## config.mk

```make
export PLATFORM = asap7
export DESIGN_NAME = ppu_bg_pixel_fifo
export DESIGN_NICKNAME = d
export VERILOG_FILES = /design/src/rtl/ppu_bg_pixel_fifo.sv
export SDC_FILE = /design/constraint.sdc
export NUM_CORES = 1
export LEC_CHECK = 0
export ABC_CLOCK_PERIOD_IN_PS = 334
export BUFFER_PORTS_ARGS = -buffer_cell BUFx2_ASAP7_75t_R
export CAP_MARGIN = 20
export CORE_MARGIN = 2
export CORE_UTILIZATION = 50
export CORNER = TC
export DETAILED_ROUTE_END_ITERATION = 10
export PLACE_DENSITY_LB_ADDON = 0.2
export SYNTH_ARGS = -nofsm -noshare
export SYNTH_HDL_FRONTEND = slang
export SYNTH_SLANG_ARGS = --single-unit
```

## constraint.sdc

```tcl
# times in ps, capacitances in fF
create_clock -name clk -period 334 [get_ports clk]
set_input_delay 33.4 -clock clk [delete_from_list [all_inputs] [get_ports clk]]
set_output_delay 33.4 -clock clk [all_outputs]
set_load 0.5 [all_outputs]
```

## src/rtl/ppu_bg_pixel_fifo.sv

```systemverilog
// Background pixel FIFO: takes one 8-pixel tile row per push, hands out one
// 2-bit colour per pop (show-ahead), and silently drops SCX fine-scroll pixels.
module ppu_bg_pixel_fifo #(
    parameter int DEPTH = 16,
    parameter int CNT_W = $clog2(DEPTH) + 1
) (
    input  logic             clk,
    input  logic             reset,
    input  logic             dot_en,
    input  logic             flush,
    input  logic             push_valid,
    input  logic [7:0]       push_lo,
    input  logic [7:0]       push_hi,
    input  logic             push_xflip,
    output logic             push_ready,
    input  logic             pop_en,
    output logic [1:0]       pop_color,
    output logic             empty,
    input  logic             discard_load,
    input  logic [2:0]       scx_fine,
    output logic             discarding,
    output logic [CNT_W-1:0] count
);

    localparam int PTR_W = $clog2(DEPTH);
    localparam logic [CNT_W-1:0] ROW_PIX = CNT_W'(8);
    localparam logic [CNT_W-1:0] ROOM_MAX = CNT_W'(DEPTH - 8);

    typedef enum logic [1:0] {
        TAKE_NONE,
        TAKE_POP,
        TAKE_DISCARD
    } take_e;

    logic [1:0]       mem_q [DEPTH];
    logic [PTR_W-1:0] rd_ptr_q, rd_ptr_d;
    logic [PTR_W-1:0] wr_ptr_q, wr_ptr_d;
    logic [CNT_W-1:0] count_q, count_d;
    logic [2:0]       disc_cnt_q, disc_cnt_d;

    logic             push_acc;
    logic             discard_step;
    take_e            take;
    logic [1:0]       row_pix [8];

    assign push_ready = (count_q <= ROOM_MAX);
    assign discarding = (disc_cnt_q != 3'd0);
    assign empty      = (count_q == '0) || discarding;
    assign pop_color  = empty ? 2'b00 : mem_q[rd_ptr_q];
    assign count      = count_q;

    assign push_acc     = push_valid && push_ready;
    // A discard_load in the same clock wins over a pending discard step.
    assign discard_step = discarding && (count_q != '0) && dot_en && !discard_load;

    always_comb begin
        take = TAKE_NONE;
        if (discard_step) begin
            take = TAKE_DISCARD;
        end else if (pop_en && !empty) begin
            take = TAKE_POP;
        end
    end

    always_comb begin
        for (int i = 0; i < 8; i++) begin
            row_pix[i] = push_xflip ? {push_hi[i], push_lo[i]}
                                    : {push_hi[7-i], push_lo[7-i]};
        end
    end

    always_comb begin
        rd_ptr_d   = rd_ptr_q;
        wr_ptr_d   = wr_ptr_q;
        count_d    = count_q;
        disc_cnt_d = disc_cnt_q;
        if (flush) begin
            rd_ptr_d   = '0;
            wr_ptr_d   = '0;
            count_d    = '0;
            disc_cnt_d = 3'd0;
        end else begin
            if (push_acc) begin
                wr_ptr_d = wr_ptr_q + PTR_W'(8);
            end
            if (take != TAKE_NONE) begin
                rd_ptr_d = rd_ptr_q + PTR_W'(1);
            end
            count_d = count_q + (push_acc ? ROW_PIX : '0)
                              - CNT_W'(take != TAKE_NONE);
            if (discard_load) begin
                disc_cnt_d = scx_fine;
            end else if (take == TAKE_DISCARD) begin
                disc_cnt_d = disc_cnt_q - 3'd1;
            end
        end
    end

    always_ff @(posedge clk or posedge reset) begin
        if (reset) begin
            rd_ptr_q   <= '0;
            wr_ptr_q   <= '0;
            count_q    <= '0;
            disc_cnt_q <= 3'd0;
        end else begin
            rd_ptr_q   <= rd_ptr_d;
            wr_ptr_q   <= wr_ptr_d;
            count_q    <= count_d;
            disc_cnt_q <= disc_cnt_d;
        end
    end

    // Pixel storage needs no reset; the pointers decide what is valid.
    always_ff @(posedge clk) begin
        if (push_acc && !flush) begin
            for (int i = 0; i < 8; i++) begin
                mem_q[wr_ptr_q + PTR_W'(i)] <= row_pix[i];
            end
        end
    end

endmodule

```

==> run summary, run 1 <==
Seq. cell area -> 14.3 sq um
Most common cell after layout, fill and taps aside -> BUFx2
DR WL M3 -> 313 um
Pre-CTS setup slack -> 48.8 ps
Diode count -> 0
Post-Place Cell Area -> 41.4 sq um
Vias in the first global route -> 2389
Routed WL -> 684 um
Final nets -> 370
Initial DRC Count -> 50
Total power -> 0.834 mW
Port bufs -> 36
Wl on M2 -> 311 um
Final GP Congestion -> 0.561
First-pass GRT wire length -> 1140 um
CP Launch Type -> flop
Number of synthesized register bits -> 45
DR pass1 iterations -> 4
Fmax -> 2970 MHz
Detailed Place HPWL -> 526 um
Dpl cells -> 385
M4 wire length -> 46 um
Die W -> 12.6 um
Status -> complete, but fails checks
Root Driver -> BUFx2
Max-slew headroom -> 63.5%
Least-Margin Pin Slew -> 117 ps
Total core area -> 71.9 sq um
Skew-Pair Late Insertion Delay -> 55 ps
GRT Util Overall -> 5.20%
Final setup violation count -> 1
Post-route DRC -> 0
CP Max Fanout -> 17
Most frequent cells in the layout -> 46 x BUFx2, 42 x NAND2x1, 36 x OA21x2, 35 x AND2x2, 32 x DFFHQNx1
Largest net degree at the start of global routing -> 33
Area of the multi-input gates -> 20.2 sq um
Max-Cap Viols -> 0
Final instance area -> 43.6 sq um
Tcrit/Tclk final -> 101%
CP max-delay cell -> DFFASRHQNx1
Hold Crit Class -> in2reg
RSZ-0062 raised after global routing -> true
Synth warn -> 1
Total clock sinks -> 45
Io pins -> 37
Grt total ovfl -> 0
Final core utilization -> 60.6%
Die ar. -> 160 sq um
Minimum clock period -> 336 ps
Async SR Flop Fraction -> 28.9%
Critical Path End Type -> output port
Avg WL per Cell -> 1.68 um
Clk_skew -> 5.44 ps
Reg clk slew, reported paths -> 41 ps
Final Max Slew Viols -> 0
Die H -> 12.6 um
Failing checks -> negative setup slack
Post-synth top flop -> DFFHQNx1
Hold path cells -> 3
Area Growth Syn to Fin -> 16.7%
Initial Util -> 52.0%
Share of cells above drive strength 1 -> 47.4%
Netlist Area Pre-Place -> 37.3 sq um
Leak -> 35.5 nW
Layout Cells excl Fill -> 406
CTS max path bufs -> 2
Setup WS post-layout -> -2.14 ps
Crit path largest cell delay -> 72 ps
Fin. Hold Viols -> 0
FP Rows -> 31
Crit-path cells -> BUFx6f > OR2x2 > OA211x2 > AOI211x1 > OR4x1 > AND3x1 > BUFx3
CTS buffer count -> 5
Avg Inst Size Synth -> 0.131 sq um
Vias -> 2513
R2r worst-path depth -> 6
VDD IR-drop max -> 3.79 mV
Library cells used by synthesis -> 36
Pwr dens -> 19100 nW/um^2
Gate Count Post-Synth -> 284
Arr. time, crit path -> 303 ps
Seq/Total Area, Yosys -> 38.2%
CTS tree -> built
Filler instances -> 410
Post-DRT Antenna Nets -> 0
CP Class -> reg2out
Vias/cell -> 6.19
WP data required -> 301 ps
H-tree depth -> 2
[area by class of cell]
type                       instances  share of cell area [%]
tap                               62                    4.15
sequential                        45                    32.7
clock buffer                       7                    2.11
clock inverter                     1                   0.167
inverter                          23                    2.71
timing repair buffer              56                    10.4
tie                               13                    1.30
multi-input combinational        199                    46.4
[registers in the layout, summed over array words and instances (netlist names)]
register / flops
wr_ptr_q: 1
mem_q: 32
count: 5
disc_cnt_q: 3
rd_ptr_q: 4
[critical path: cells and delay by family, from the launching register on]
family	cells	cell delay, ps
buffers and inverters	2	47
and+or+nand+nor	3	71
AOI/OAI and AO/OA	2	54
DFF	1	72
[logic make-up (layout without fill, tap and decap cells)]
kind of cell	Yosys count	count (layout)	synth area share, %
XOR/XNOR	7	7	3.20
AO/OA/AOI/OAI	90	90	25.2
flip-flops	45	45	38.2
other	1	13	0.117
buffers and inverters	39	87	7.50
AND/OR/NAND/NOR	102	102	25.8
[power breakdown]
part	total, mW	switching (mW)	internal (mW)
Sequential	0.326	0.0606	0.266
Combinational	0.404	0.166	0.239
Clock	0.104	0.0522	0.0516
Total	0.834	0.278	0.556
[per-stage QoR]
| stage | setup TNS (ps) | hold WS, ps |
|---|---|---|
| after detailed placement | 0 | 59.3 |
| after global placement | 0 | 59.1 |
| after global routing | -23.4 | 7.74 |
| final | -2.14 | 11.5 |
| after CTS | -2.56 | 2.07 |
| after floorplan | 0 | 39.0 |
[Yosys cell counts, types with 2 or more instances]
cell type	count	area [sq um]
OAI21x1	2	0.233
INVx2	6	0.350
XNOR2x1	5	0.875
INVx1	16	0.700
DFFASRHQNx1	13	4.93
AO21x1	29	2.54
AND2x2	35	3.06
OR3x2	2	0.204
XNOR2x2	2	0.321
DFFHQNx1	32	9.33
OR4x1	2	0.204
OR5x1	2	0.233
AND3x4	2	0.408
OR2x2	2	0.175
OA21x2	36	3.67
BUFx2	6	0.437
OR3x1	2	0.175
BUFx6f	5	0.729
NOR2x1	4	0.350
BUFx3	3	0.262
OA211x2	7	0.816
NAND2x1	42	3.67
AO221x1	2	0.292
AOI211x1	2	0.350
AOI21x1	11	1.28
AND3x1	3	0.262
BUFx4f	2	0.233
[path summary, 6_finish.rpt]
path                              start       endpoint  slack (ps)
min                        discard_load  disc_cnt_q[1]          11
max reg2reg                    count[0]    mem_q[7][1]          48
min in group asynchronous         reset  disc_cnt_q[1]          14
max in group asynchronous         reset    rd_ptr_q[0]         292
min reg2reg                mem_q[13][0]   mem_q[13][0]          63
max                         rd_ptr_q[0]   pop_color[1]          -2
[timing repair]
| action | 4_1_cts | 5_1_grt |
|---|---|---|
| pin swaps | 2 | 0 |
| hold buffers | 6 | 1 |
| resized for setup | 8 | 0 |
| hold endpoints to repair | 17 | 1 |
| cloned | 0 | 0 |
| setup endpoints to repair | 2 | 2 |
| setup buffers | 5 | 1 |
[routing by layer]
layer  part of all wire [%]  up-vias  GRT usage, %
M7                        0        -             0
M3                       46       96          9.66
M5                      1.8        0          1.06
M4                      6.7       16          1.96
M6                        0        0             0
M2                       45     1359          12.7
M1                        -     1042             -
Power figures use the tool's default switching activity.
==> inputs of run 2 (changes only) <==
--- a/config.mk
+++ b/config.mk
@@ -8,10 +8,11 @@
 export ABC_CLOCK_PERIOD_IN_PS = 334
 export BUFFER_PORTS_ARGS = -buffer_cell BUFx2_ASAP7_75t_R
 export CAP_MARGIN = 20
-export CORE_MARGIN = 2
+export CORE_MARGIN = 1
 export CORE_UTILIZATION = 50
 export CORNER = TC
 export DETAILED_ROUTE_END_ITERATION = 10
+export GPL_TIMING_DRIVEN = 0
 export PLACE_DENSITY_LB_ADDON = 0.2
 export SYNTH_ARGS = -nofsm -noshare
 export SYNTH_HDL_FRONTEND = slang
==> run 2 against run 1 <==
  * The flow still finishes with violations (negative setup slack)
  * Clock skew grew 0.42 ps
  * Count of clock-buffer cells in the layout shrank 1
  * Utilization is 0.81 points higher
  * Wire length grew 2.3%
  * Sequential cell count stayed put
  * Clock power decreased by 28%
  * Critical path depth up 1
  * Critical endpoint is now pop_color[0]
  * Highest routed layer unchanged
==> run summary, run 2 (synthesis results as in run 1) <==
Status -> complete, but fails checks (unchanged)
Failing checks -> negative setup slack (unchanged)
First-pass GRT wire length -> 1150 um (was 1140 um)
Root Driver -> BUFx2 (unchanged)
Io pins -> 37 (unchanged)
Final setup violation count -> 2 (was 1)
WHS -> 3.74 ps (was 11.5 ps)
CP delay by family, top -> flip-flops (unchanged)
H-tree depth -> 2 (unchanged)
CP max-delay cell -> DFFASRHQNx1 (unchanged)
CP most frequent cell -> BUFx6f
Share of cells above drive strength 1 -> 48.0% (was 47.4%)
Final nets -> 374 (was 370)
Least-Margin Pin Slew -> 113 ps (was 117 ps)
Die ar. -> 113 sq um (was 160 sq um)
CTS tree -> built (unchanged)
Avg WL per Cell -> 1.71 um (was 1.68 um)
Tcrit/Tclk final -> 102% (was 101%)
Pwr dens -> 18800 nW/um^2 (was 19100 nW/um^2)
Final Max Slew Viols -> 0 (unchanged)
Dpl cells -> 392 (was 385)
Vias -> 2649 (was 2513)
Diode count -> 0 (unchanged)
RSZ-0062 raised after global routing -> true (unchanged)
Die W -> 10.6 um (was 12.6 um)
Filler instances -> 418 (was 410)
Total clock sinks -> 45 (unchanged)
Area Growth Syn to Fin -> 18.3% (was 16.7%)
Initial Util -> 52.0% (unchanged)
Hold path cells -> 3 (unchanged)
Grt total ovfl -> 0 (unchanged)
Minimum clock period -> 340 ps (was 336 ps)
GRT Util Overall -> 7.89% (was 5.20%)
Reg clk slew, reported paths -> 41 ps (about the same)
Fmax -> 2940 MHz (was 2970 MHz)
CP Launch Type -> flop (unchanged)
Crit-path cells -> BUFx6f > BUFx6f > AND2x4 > AO21x1 > AOI211x1 > OR4x1 > AND3x1 > BUFx3 (was BUFx6f > OR2x2 > OA211x2 > AOI211x1 > OR4x1 > AND3x1 > BUFx3)
CP Max Fanout -> 7 (was 17)
CP Class -> reg2out (unchanged)
Most common cell after layout, fill and taps aside -> BUFx2 (unchanged)
Port bufs -> 34 (was 36)
Critical Path End Type -> output port (unchanged)
CTS max path bufs -> 2 (unchanged)
R2r worst-path depth -> 6 (unchanged)
Routed WL -> 700 um (was 684 um)
Number of flip-flops in the largest register -> 32 (unchanged)
Critical path buffers and inverters -> 3 (was 2)
Max-Cap Viols -> 0 (unchanged)
Post-Place Cell Area -> 42.2 sq um (was 41.4 sq um)
FP Rows -> 31 (unchanged)
Max-slew headroom -> 64.8% (was 63.5%)
Vias in the first global route -> 2450 (was 2389)
Post-DRT Antenna Nets -> 0 (unchanged)
Largest Register -> mem_q (unchanged)
Fin. Hold Viols -> 0 (unchanged)
M4 wire length -> 54 um (was 46 um)
Skew-Pair Late Insertion Delay -> 57 ps (was 55 ps)
Arr. time, crit path -> 306 ps (was 303 ps)
DR pass1 iterations -> 4 (unchanged)
CTS buffer count -> 5 (unchanged)
DR WL M3 -> 342 um (was 313 um)
Most frequent cells in the layout -> 46 x BUFx2, 42 x NAND2x1, 36 x OA21x2, 32 x AND2x2, 32 x DFFHQNx1 (was 46 x BUFx2, 42 x NAND2x1, 36 x OA21x2, 35 x AND2x2, 32 x DFFHQNx1)
Vias/cell -> 6.46 (was 6.19)
Die H -> 10.6 um (was 12.6 um)
Wl on M2 -> 289 um (was 311 um)
Total core area -> 71.9 sq um (unchanged)
Initial DRC Count -> 47 (was 50)
Levels on crit path -> 8 (was 7)
VDD IR-drop max -> 3.92 mV (was 3.79 mV)
Setup WS post-layout -> -5.74 ps (was -2.14 ps)
Leak -> 36.9 nW (was 35.5 nW)
Final instance area -> 44.2 sq um (was 43.6 sq um)
WP data required -> 301 ps (about the same)
Sum Neg Setup Slack -> -9.97 ps (was -2.14 ps)
Post-route DRC -> 0 (unchanged)
Clk_skew -> 5.86 ps (was 5.44 ps)
Largest net degree at the start of global routing -> 15 (was 33)
Final GP Congestion -> 0.531 (was 0.561)
Hold Crit Class -> in2reg (unchanged)
Layout Cells excl Fill -> 410 (was 406)
Detailed Place HPWL -> 526 um (about the same)
Crit path largest cell delay -> 77 ps (was 72 ps)
run 2: changes by cell type in the layout (fill, tap and decap cells not counted), sizes merged:
cell	delta
BUF	+3
INV	+1
run 2: layer usage:
layer / vias to the layer above / share of wire [%] / global-route usage, %
M1: 1051 / - / -
M3: 122 / 49 / 15.9
M4: 20 / 7.7 / 2.56
M5: 0 / 1.9 / 1.76
M6: 0 / 0 / 0
M7: - / 0 / 0
M2: 1456 / 41 / 18.1
run 2: where the power goes:
| group | switching [mW] | leakage, nW | internal, mW | total, mW |
|---|---|---|---|---|
| clock | 0.0531 | 0.614 | 0.0215 | 0.0746 |
| combinational | 0.176 | 27.0 | 0.256 | 0.432 |
| sequential | 0.0590 | 9.24 | 0.266 | 0.325 |
| total | 0.288 | 36.9 | 0.543 | 0.831 |
run 2: worst paths after layout:
kind | start | to | slack (ps)
worst max-delay path | rd_ptr_q[0] | pop_color[0] | -6
worst min-delay path | flush | disc_cnt_q[0] | 4
worst max register to register | count[0] | mem_q[10][1] | 52
worst min register to register | mem_q[0][0] | mem_q[0][0] | 63
max in group asynchronous | reset | count[4] | 294
min in group asynchronous | reset | count[2] | 12
run 2: area by class of cell:
class                           instances  area (sq um)  area share (%)
Multi-Input combinational cell        199          20.4            46.2
Sequential cell                        45          14.3            32.3
Timing Repair Buffer                   44          3.38            7.66
Buffer                                 16          1.95            4.42
Tap cell                               62          1.81            4.09
Inverter                               23          1.17            2.64
Tie cell                               13         0.569            1.29
Clock buffer                            6         0.437           0.990
Clock inverter                          2         0.175           0.396
run 2: worst min-delay path: stages:
cell     delay, ps
BUFx2           14
BUFx4f          22
AOI21x1         10
run 2: repair_timing:
item                                    CTS  global route
hold buffers                              4             0
endpoints found under the setup margin    2             2
setup buffers                             6             0
hold endpoints to repair                 18             0
gates resized for setup                  13             2
pin swaps                                 9             4
run 2: metrics by stage:
step / utilization [%] / total power [mW] / setup slack [ps]
detailed placement: 58.7 / 0.731 / 51.9
global route: 61.5 / 0.859 / -13.9
finish: 61.5 / 0.831 / -5.74
floorplan: - / 0.668 / 75.1
global placement: 58.7 / 0.728 / 48.9
CTS: 61.3 / 0.828 / -2.51
